<file path="src/rtl/ex_mem_pipe_reg_pkg.sv">
// Shared definitions for the EX->MEM pipeline register: control-bit layout
// inside the packed bundle and the skid-buffer occupancy encoding.
package ex_mem_pipe_reg_pkg;

  localparam int CTRL_W       = 4;
  localparam int CTRL_RW_BIT  = 3;  // reg_write
  localparam int CTRL_M2R_BIT = 2;  // mem_to_reg
  localparam int CTRL_MW_BIT  = 1;  // mem_write
  localparam int CTRL_MR_BIT  = 0;  // mem_read

  typedef enum logic [1:0] {
    SKID_EMPTY = 2'd0,
    SKID_ONE   = 2'd1,
    SKID_TWO   = 2'd2
  } skid_state_e;

endpackage

</file>
<file path="src/rtl/pipe_skid_buf.sv">
// Generic valid/ready buffer with flush: a 2-entry skid buffer with a registered
// in_ready (SKID=1), or a single entry with combinational in_ready (SKID=0).
module pipe_skid_buf
  import ex_mem_pipe_reg_pkg::*;
#(
  parameter int W    = 8,
  parameter int SKID = 1
) (
  input  logic         clk,
  input  logic         rst,
  input  logic         flush,
  input  logic         in_valid,
  output logic         in_ready,
  input  logic [W-1:0] in_data,
  output logic         out_valid,
  input  logic         out_ready,
  output logic [W-1:0] out_data
);

  generate
    if (SKID != 0) begin : g_skid
      skid_state_e  state_r;
      skid_state_e  state_nxt_s;
      logic [W-1:0] head_r;
      logic [W-1:0] skid_r;
      logic         in_ready_r;
      logic         out_valid_r;
      logic         in_xfer_s;
      logic         out_xfer_s;
      logic         load_head_s;
      logic         load_skid_s;
      logic         move_skid_s;

      assign in_xfer_s  = in_valid & in_ready_r;
      assign out_xfer_s = out_valid_r & out_ready;

      // Occupancy next-state and datapath load selects.
      always_comb begin
        state_nxt_s = state_r;
        load_head_s = 1'b0;
        load_skid_s = 1'b0;
        move_skid_s = 1'b0;
        if (flush) begin
          state_nxt_s = SKID_EMPTY;
        end else begin
          case (state_r)
            SKID_EMPTY: begin
              if (in_xfer_s) begin
                state_nxt_s = SKID_ONE;
                load_head_s = 1'b1;
              end else begin
                state_nxt_s = SKID_EMPTY;
              end
            end
            SKID_ONE: begin
              if (in_xfer_s && out_xfer_s) begin
                state_nxt_s = SKID_ONE;
                load_head_s = 1'b1;
              end else if (in_xfer_s) begin
                state_nxt_s = SKID_TWO;
                load_skid_s = 1'b1;
              end else if (out_xfer_s) begin
                state_nxt_s = SKID_EMPTY;
              end else begin
                state_nxt_s = SKID_ONE;
              end
            end
            SKID_TWO: begin
              if (out_xfer_s) begin
                state_nxt_s = SKID_ONE;
                move_skid_s = 1'b1;
              end else begin
                state_nxt_s = SKID_TWO;
              end
            end
            default: begin
              state_nxt_s = SKID_EMPTY;
            end
          endcase
        end
      end

      // State, handshake flags and entry storage.
      always_ff @(posedge clk) begin
        if (rst) begin
          state_r     <= SKID_EMPTY;
          in_ready_r  <= 1'b1;
          out_valid_r <= 1'b0;
          head_r      <= {W{1'b0}};
          skid_r      <= {W{1'b0}};
        end else begin
          state_r     <= state_nxt_s;
          in_ready_r  <= (state_nxt_s != SKID_TWO);
          out_valid_r <= (state_nxt_s != SKID_EMPTY);
          if (load_head_s) begin
            head_r <= in_data;
          end else if (move_skid_s) begin
            head_r <= skid_r;
          end
          if (load_skid_s) begin
            skid_r <= in_data;
          end
        end
      end

      assign in_ready  = in_ready_r;
      assign out_valid = out_valid_r;
      assign out_data  = head_r;
    end else begin : g_single
      logic         valid_r;
      logic [W-1:0] head_r;
      logic         in_ready_s;
      logic         in_xfer_s;
      logic         out_xfer_s;

      assign in_ready_s = ~valid_r | out_ready;
      assign in_xfer_s  = in_valid & in_ready_s;
      assign out_xfer_s = valid_r & out_ready;

      // Single head entry; a simultaneous in/out transfer replaces it.
      always_ff @(posedge clk) begin
        if (rst) begin
          valid_r <= 1'b0;
          head_r  <= {W{1'b0}};
        end else if (flush) begin
          valid_r <= 1'b0;
        end else if (in_xfer_s) begin
          valid_r <= 1'b1;
          head_r  <= in_data;
        end else if (out_xfer_s) begin
          valid_r <= 1'b0;
        end
      end

      assign in_ready  = in_ready_s;
      assign out_valid = valid_r;
      assign out_data  = head_r;
    end
  endgenerate

endmodule

</file>
<file path="src/rtl/ex_mem_pipe_reg.sv">
// EX->MEM pipeline register: packs the instruction bundle into a skid buffer,
// squashes x0 writes, gates control bits by valid, drives forwarding taps and a stall counter.
module ex_mem_pipe_reg
  import ex_mem_pipe_reg_pkg::*;
#(
  parameter int DATA_W = 32,
  parameter int REG_AW = 5,
  parameter int SKID   = 1,
  parameter int CNT_W  = 16
) (
  input  logic              clk,
  input  logic              rst,
  input  logic              flush,
  input  logic              in_valid,
  output logic              in_ready,
  input  logic              in_reg_write,
  input  logic              in_mem_to_reg,
  input  logic              in_mem_write,
  input  logic              in_mem_read,
  input  logic [DATA_W-1:0] in_alu_result,
  input  logic [DATA_W-1:0] in_write_data,
  input  logic [REG_AW-1:0] in_write_reg,
  input  logic [DATA_W-1:0] in_pc_plus4,
  output logic              out_valid,
  input  logic              out_ready,
  output logic              out_reg_write,
  output logic              out_mem_to_reg,
  output logic              out_mem_write,
  output logic              out_mem_read,
  output logic [DATA_W-1:0] out_alu_result,
  output logic [DATA_W-1:0] out_write_data,
  output logic [REG_AW-1:0] out_write_reg,
  output logic [DATA_W-1:0] out_pc_plus4,
  output logic              fwd_valid,
  output logic [REG_AW-1:0] fwd_reg,
  output logic [DATA_W-1:0] fwd_data,
  output logic [CNT_W-1:0]  stall_cnt
);

  localparam int BUNDLE_W = CTRL_W + 3 * DATA_W + REG_AW;
  localparam int REG_LSB  = 0;
  localparam int PC_LSB   = REG_AW;
  localparam int WD_LSB   = REG_AW + DATA_W;
  localparam int ALU_LSB  = REG_AW + 2 * DATA_W;
  localparam int CTRL_LSB = REG_AW + 3 * DATA_W;

  logic [CTRL_W-1:0]   in_ctrl_s;
  logic [BUNDLE_W-1:0] in_bundle_s;
  logic [BUNDLE_W-1:0] out_bundle_s;
  logic [CTRL_W-1:0]   out_ctrl_s;
  logic                head_valid_s;
  logic [CNT_W-1:0]    stall_cnt_r;

  // x0 is hard-wired zero, so a write to it must never reach the register file or forwarding.
  assign in_ctrl_s = {in_reg_write & (in_write_reg != {REG_AW{1'b0}}),
                      in_mem_to_reg, in_mem_write, in_mem_read};
  assign in_bundle_s = {in_ctrl_s, in_alu_result, in_write_data, in_pc_plus4, in_write_reg};

  pipe_skid_buf #(
    .W    (BUNDLE_W),
    .SKID (SKID)
  ) u_buf (
    .clk       (clk),
    .rst       (rst),
    .flush     (flush),
    .in_valid  (in_valid),
    .in_ready  (in_ready),
    .in_data   (in_bundle_s),
    .out_valid (head_valid_s),
    .out_ready (out_ready),
    .out_data  (out_bundle_s)
  );

  // A flushed entry leaves stale data behind; gating keeps its control bits inert.
  assign out_ctrl_s     = out_bundle_s[CTRL_LSB +: CTRL_W] & {CTRL_W{head_valid_s}};
  assign out_valid      = head_valid_s;
  assign out_reg_write  = out_ctrl_s[CTRL_RW_BIT];
  assign out_mem_to_reg = out_ctrl_s[CTRL_M2R_BIT];
  assign out_mem_write  = out_ctrl_s[CTRL_MW_BIT];
  assign out_mem_read   = out_ctrl_s[CTRL_MR_BIT];
  assign out_alu_result = out_bundle_s[ALU_LSB +: DATA_W];
  assign out_write_data = out_bundle_s[WD_LSB +: DATA_W];
  assign out_pc_plus4   = out_bundle_s[PC_LSB +: DATA_W];
  assign out_write_reg  = out_bundle_s[REG_LSB +: REG_AW];

  assign fwd_valid = head_valid_s & out_reg_write & ~out_mem_to_reg;
  assign fwd_reg   = out_write_reg;
  assign fwd_data  = out_alu_result;

  // Saturating count of MEM back-pressure cycles; only reset clears it.
  always_ff @(posedge clk) begin
    if (rst) begin
      stall_cnt_r <= {CNT_W{1'b0}};
    end else if (head_valid_s && !out_ready && (stall_cnt_r != {CNT_W{1'b1}})) begin
      stall_cnt_r <= stall_cnt_r + {{(CNT_W-1){1'b0}}, 1'b1};
    end
  end

  assign stall_cnt = stall_cnt_r;

endmodule

</file>
<file path="config.mk">
export PLATFORM = ihp-sg13g2
export DESIGN_NAME = ex_mem_pipe_reg
export DESIGN_NICKNAME = d
export VERILOG_FILES = /design/src/rtl/ex_mem_pipe_reg_pkg.sv /design/src/rtl/pipe_skid_buf.sv /design/src/rtl/ex_mem_pipe_reg.sv
export SDC_FILE = /design/constraint.sdc
export NUM_CORES = 1
export LEC_CHECK = 0
export ABC_CLOCK_PERIOD_IN_PS = 2800
export BUFFER_PORTS_ARGS = -buffer_cell sg13g2_buf_4
export CAP_MARGIN = 20
export CORE_MARGIN = 17
export CORE_UTILIZATION = 45
export CTS_CLUSTER_DIAMETER = 80
export DETAILED_ROUTE_END_ITERATION = 10
export GPL_TIMING_DRIVEN = 0
export PLACE_DENSITY = 0.79
export SETUP_SLACK_MARGIN = 0.4
export SLEW_MARGIN = 25
export SYNTH_ARGS = -nofsm -noshare
export SYNTH_HDL_FRONTEND = slang
export SYNTH_SLANG_ARGS = --single-unit
export TNS_END_PERCENT = 20
</file>
<file path="constraint.sdc">
create_clock -name clk -period 2.8 [get_ports clk]
set_clock_uncertainty 0.05 [all_clocks]
set_input_delay 0.7 -clock clk [delete_from_list [all_inputs] [get_ports clk]]
set_output_delay 0.7 -clock clk [all_outputs]
set_load 0.005 [all_outputs]
</file>
==> flow_summary_export.csv, run 1 <==
group,metric,value,unit
cts,cts_setup_buffers,0,
finish,multi_input_area,0.00700,sq mm
yosys,synth_seq_cells,230,
worst_setup_path,slowest_stage,"buf_1",
route,drc,0,
power_and_ir_drop,p_comb_frac,0.082,
yosys,ys_types,34,
timing,fin_tns_setup,0,ps
cts,post_cts_resized,0,
power_and_ir_drop,clkPwrFrac,0.358,
yosys,netlist_top_cells_area,"dfrbpq_1 53%, nand2_1 11%, a221oi_1 7.3%, buf_1 6.0%, a22oi_1 5.3%",
route,drt_first_iter_violations,765,
yosys,synth_comb_area_leader,"compound AO/OA/AOI/OAI gates",
yosys,synth-simple-area-share,0.145,
timing,fin_ws,695,ps
yosys,ys.flop_type,"dfrbpq_1",
route,via_count,11300,
yosys,ys.warnings.count,1,
run_status,outcome,"completed",
global_route,antenna_found_initial,0,
timing,worst_pin_slew,363,ps
placement,numPortBuffers,268,
cts,cts-root-buf,"buf_8",
yosys,synth_cells,1335,
power_and_ir_drop,leakage,1240,nW
hold_path,hold_start,"u_buf.g_skid.skid_r[0]",
placement,place_ws,395,ps
worst_setup_path,cp_data_required_time,2890,ps
timing,rsz0062_at_grt,"no",
finish,num_antenna_cells,0,
worst_setup_path,crit_path_start_kind,"input port",
floorplanning,core,0.0458,sq mm
timing,drv_fanout,0,
finish,final-seq-area,0.0113,sq mm
worst_setup_path,timing.rr.start,"u_buf.out_valid",
power_and_ir_drop,p_seq_frac,0.559,
cts,cts_made_buffers,39,
cts,clockBufferDepth,3,
timing,finalHoldViolCount,0,
floorplanning,initial_core_util,0.463,
flow_run,max_cap_viol_count,0,
yosys,ys_seq_area_frac,0.531,
route,first_pass_iters,5,
finish,synthToLayoutAreaGrowth,38.0,%
placement,placed_cells,1937,
yosys,synth_commonest_cells,"320 x nand2_1, 230 x dfrbpq_1, 175 x buf_1, 115 x a21oi_1, 115 x inv_1",
worst_setup_path,crit_top_cell,"buf_1",
cts,cts-htree-levels,3,
finish,nFillCells,2290,
placement,dp_hpwl,43.8,mm
floorplanning,rows,56,
finish,stdcell_count,1982,
finish,drive_gt1_frac,0.201,
worst_setup_path,critical_path.top_delay_family,"buffers and inverters",
timing,setup_violations,0,
floorplanning,die_h,251,um
power_and_ir_drop,peakVddDrop,0.00587,V
route,antenna_left,0,
worst_setup_path,startpoint,"flush",
yosys,yosysMostFrequentCell,"nand2_1",
yosys,synth_top_area_share,0.531,
power_and_ir_drop,p_switching,1.39,mW
timing,layout_min_cycle_time,2100,ps
floorplanning,ios,271,
timing,finalMaxSlewViolations,0,
timing,max-slew-margin-rel,0.855,
global_route,grt_max_degree,9,
yosys,synth_compound_area_frac,0.181,
floorplanning,dieArea,0.0631,sq mm
timing,fmax,0.475,GHz
cts,cts.clk_slew.worst_paths,30,ps
yosys,synth_xor_area_frac,0,
floorplanning,tap_cells,0,
yosys,yosys.area.top_type,"dfrbpq_1",
placement,place_congestion,0.523,
global_route,first_global_vias,11300,
cts,ctsHoldBuffers,0,
yosys,synthMuxAreaShare,0.00342,
yosys,syn_area,0.0212,sq mm
timing,min_period_over_period,0.752,
cts,clock_sinks,230,
finish,nets,2088,
cts,cts_tree,"done",
route,avgRoutedWirePerCell,27.7,um
power_and_ir_drop,power_density,284,mW/mm^2
floorplanning,die_x,251,um
cts,insertion_delay,290,ps
hold_path,hold_path.class,"register to register",
route,wl,54.9,mm
worst_setup_path,cp.arrival,2200,ps
worst_setup_path,setup.worst_path.end_class,"register",
worst_setup_path,worstPathCellList,"buf_2 -> buf_1 -> nor3_1 -> buf_2 -> buf_8 -> buf_1 -> buf_8 -> buf_1 -> nand2_1 -> a221oi_1",
yosys,avgSynthCellArea,15.9,sq um
worst_setup_path,cp_num_buf_inv,7,
worst_setup_path,crit_type,"input port to register",
power_and_ir_drop,intPower,6.93,mW
global_route,track_usage,0.113,
route,viasPerCell,5.68,
worst_setup_path,crit_fanout,8,
global_route,gr-total-overflow,0,
worst_setup_path,slowest_delay,300,ps
finish,postLayoutCoreUtil,0.639,
power_and_ir_drop,swShare,0.167,
global_route,grt_pass1_wl,83.0,mm
==> power groups by stage <==
stage / Combinational [mW] / Sequential, mW / Clock (mW)
6_report: 0.684 / 4.66 / 2.98
5_1_grt: 0.749 / 4.67 / 3.12
4_1_cts: 0.680 / 4.66 / 3.00
3_5_place_dp: 0.676 / 4.69 / 0
3_3_place_gp: 0.634 / 4.69 / 0
2_1_floorplan: 0.301 / 4.67 / 0
==> sequential cells by signal (all words and copies together) (netlist names) <==
register,count
stall_cnt,16
u_buf.g_skid.skid_r,105
u_buf.g_skid.state_r,2
u_buf.in_ready,1
u_buf.out_data,105
u_buf.out_valid,1
==> per-layer routing <==
layer / track usage / wire length (um)
Metal3: 0.175 / 23700
Metal2: 0.284 / 28600
Metal4: 0.00501 / 2500
Metal5: 0 / 4
==> stage by stage <==
step	total power [mW]	instance area [sq um]	hold WS, ps
3_5_place_dp	5.37	27500	236
4_1_cts	8.34	29300	242
3_3_place_gp	5.32	26800	234
5_1_grt	8.54	29300	254
6_report	8.32	29300	242
2_1_floorplan	4.97	22900	228
==> worst reg2reg max path, delay by kind of cell (launching register included) <==
kind	cells	stage delay, ps
buffers and inverters	6	1020
flip-flops	1	230
AO/OA/AOI/OAI	1	150
AND/OR/NAND/NOR	3	300
==> kinds of logic (layout without fill, tap and decap cells) <==
kind of cell    after synthesis  after routing
simple gates                393            393
buf+inv                     369            787
compound gates              338            338
flops                       230            230
mux                           4              4
other cells                   1            230
==> final timing paths <==
check,end,slack (ps),cells past startpoint
min,u_buf.out_data[0],240,2
max reg2reg,u_buf.out_data[78],900,10
min reg2reg,u_buf.out_data[0],240,2
max,u_buf.out_data[78],700,10
==> cell usage in the layout (no fill, tap or decap), types with 5 or more instances in the layout <==
master    synthesis  final
buf_8            16     26
a21oi_1         115    115
nor2b_1           5      5
buf_1           175    280
and2_1            7      7
nand2_1         320    320
o21ai_1           9      9
buf_4            12    280
nor2_1           14     14
buf_16            1     34
nand3_1           8      8
nor3_1           10     10
dfrbpq_1        230    230
buf_2            50     50
tiehi             1    230
a221oi_1        106    106
a22oi_1         104    104
inv_1           115    117
==> area by class of cell <==
type / instances / area share
clock inverter: 2 / 0.000372
sequential: 230 / 0.385
tie: 230 / 0.0570
multi-input combinational: 735 / 0.239
timing repair buffer: 373 / 0.159
inverter: 115 / 0.0214
buffer: 254 / 0.0793
clock buffer: 43 / 0.0592
Note: power is estimated with default switching activity, not from simulation.
==> run 2, diff against run 1 <==
--- a/config.mk
+++ b/config.mk
@@ -5,7 +5,7 @@
 export SDC_FILE = /design/constraint.sdc
 export NUM_CORES = 1
 export LEC_CHECK = 0
-export ABC_CLOCK_PERIOD_IN_PS = 2800
+export ABC_CLOCK_PERIOD_IN_PS = 1900
 export BUFFER_PORTS_ARGS = -buffer_cell sg13g2_buf_4
 export CAP_MARGIN = 20
 export CORE_MARGIN = 17
@@ -13,7 +13,7 @@
 export CTS_CLUSTER_DIAMETER = 80
 export DETAILED_ROUTE_END_ITERATION = 10
 export GPL_TIMING_DRIVEN = 0
-export PLACE_DENSITY = 0.79
+export PLACE_DENSITY = 0.81
 export SETUP_SLACK_MARGIN = 0.4
 export SLEW_MARGIN = 25
 export SYNTH_ARGS = -nofsm -noshare
==> constraint.sdc (replaced) <==
create_clock -name clk -period 1.9 [get_ports clk]
set_clock_uncertainty 0.05 [all_clocks]
set_input_delay 0.475 -clock clk [delete_from_list [all_inputs] [get_ports clk]]
set_output_delay 0.475 -clock clk [all_outputs]
set_load 0.005 [all_outputs]
==> flow_summary_export.csv, run 2 (same netlist as run 1, synthesis figures left out) <==
group,metric,value,unit
route,drt_first_iter_violations,790,
route,wl,55.3,mm
finish,final_common_cell,"nand2_1",
global_route,grt_pass1_wl,82.5,mm
cts,cts_tree,"done",
flow_run,max_cap_viol_count,0,
timing,holdWs,244,ps
floorplanning,dieArea,0.0631,sq mm
timing,drv_fanout,0,
worst_setup_path,crit_path_start_kind,"input port",
finish,drive_gt1_frac,0.228,
cts,cts_made_buffers,39,
global_route,grt_max_degree,9,
floorplanning,tap_cells,0,
timing,min_period_over_period,0.802,
hold_path,hold_path.class,"register to register",
global_route,track_usage,0.113,
placement,placed_area,0.0275,sq mm
worst_setup_path,slowest_stage,"buf_1",
placement,place_congestion,0.532,
cts,ctsHoldBuffers,0,
finish,synthToLayoutAreaGrowth,40.1,%
timing,rsz0062_at_grt,"yes",
timing,max-slew-margin-rel,0.897,
timing,finalHoldViolCount,0,
timing,layout_min_cycle_time,1520,ps
finish,most-common-layout-cells,"320 x nand2_1, 302 x buf_4, 240 x buf_1",
timing,fin_tns_setup,0,ps
worst_setup_path,slowest_delay,200,ps
cts,clockBufferDepth,3,
floorplanning,ios,271,
global_route,gr-total-overflow,0,
cts,cts-htree-levels,3,
cts,cts-root-buf,"buf_8",
worst_setup_path,cp_data_required_time,2000,ps
route,antenna_left,0,
worst_setup_path,setup.worst_path.end_class,"register",
power_and_ir_drop,power_density,412,mW/mm^2
route,drc,0,
floorplanning,core,0.0458,sq mm
power_and_ir_drop,leakage,1220,nW
finish,fin_area,0.0297,sq mm
route,first_pass_iters,5,
route,via_count,11400,
global_route,first_global_vias,11200,
worst_setup_path,crit_fanout,8,
finish,nets,2095,
power_and_ir_drop,totalPowerFinal,12.3,mW
worst_setup_path,cp.arrival,1620,ps
timing,finalMaxSlewViolations,0,
timing,setup_violations,0,
worst_setup_path,cp_num_buf_inv,6,
floorplanning,die_h,251,um
placement,placed_cells,1937,
timing,worst_pin_slew,259,ps
finish,num_antenna_cells,0,
route,viasPerCell,5.71,
worst_setup_path,critical_path.top_delay_family,"buffers and inverters",
power_and_ir_drop,peakVddDrop,0.00810,V
route,avgRoutedWirePerCell,27.8,um
worst_setup_path,crit_type,"input port to register",
global_route,antenna_found_initial,0,
cts,insertion_delay,290,ps
timing,fmax,0.656,GHz
placement,numPortBuffers,268,
floorplanning,rows,56,
placement,dp_hpwl,44.1,mm
floorplanning,die_x,251,um
floorplanning,initial_core_util,0.463,
cts,clock_sinks,230,
cts,cts.clk_slew.worst_paths,30,ps
run_status,outcome,"completed",
finish,nFillCells,2285,
worst_setup_path,worstPathCellList,"buf_4 -> nand3b_1 -> buf_2 -> or2_1 -> nor2_2 -> buf_8 -> buf_8 -> buf_2 -> buf_1 -> a221oi_1",
finish,stdcell_count,1989,
==> run 2: layer usage <==
metal,global-route usage,wire [um]
Metal2,0.287,29200
Metal3,0.173,23800
Metal4,0.00261,2250
Metal5,0,3
==> run 2: power breakdown <==
group	switching (mW)	internal (mW)	total, mW
Combinational	0.493	0.549	1.04
Sequential	0.0760	6.79	6.86
Clock	1.48	2.87	4.35
==> run 2: area by class of cell <==
type	count	area, sq um	share of cell area
Sequential cell	230	11300	0.379
Inverter	115	626	0.0210
Clock inverter	2	14.5	0.000488
Multi-Input combinational cell	735	7030	0.236
Clock buffer	43	1710	0.0575
Buffer	254	2410	0.0811
Timing Repair Buffer	380	5000	0.168
Tie cell	230	1670	0.0561
==> run 2: what timing repair did <==
action	in CTS	in global routing
resized for setup	53	43
pin swaps	2	7
setup buffers	2	5
endpoints found under the setup margin	148	176
==> run 2: through the flow <==
| step | util | setup WS (ps) |
|---|---|---|
| final | 0.649 | 377 |
| after global placement | 0.584 | 155 |
| after detailed placement | 0.601 | -272 |
| after global routing | 0.649 | 307 |
| after CTS | 0.643 | 355 |
| after floorplan | - | 536 |
==> run 2: worst register-to-register path: cells and delay by family (launching register included) <==
family                 cells  stage delay (ps)
AOI/OAI and AO/OA          1              140
buffers and inverters      5              620
DFF                        1              200
and+or+nand+nor            3              350
==> run 2: path summary, 6_finish.rpt <==
| path | from | end | slack [ps] | cells past startpoint |
|---|---|---|---|---|
| max | in_valid | u_buf.out_data[63] | 380 | 10 |
| min | u_buf.g_skid.skid_r[14] | u_buf.out_data[14] | 240 | 2 |
| max reg2reg | u_buf.g_skid.state_r[1] | u_buf.out_data[63] | 390 | 9 |
| min reg2reg | u_buf.g_skid.skid_r[14] | u_buf.out_data[14] | 240 | 2 |
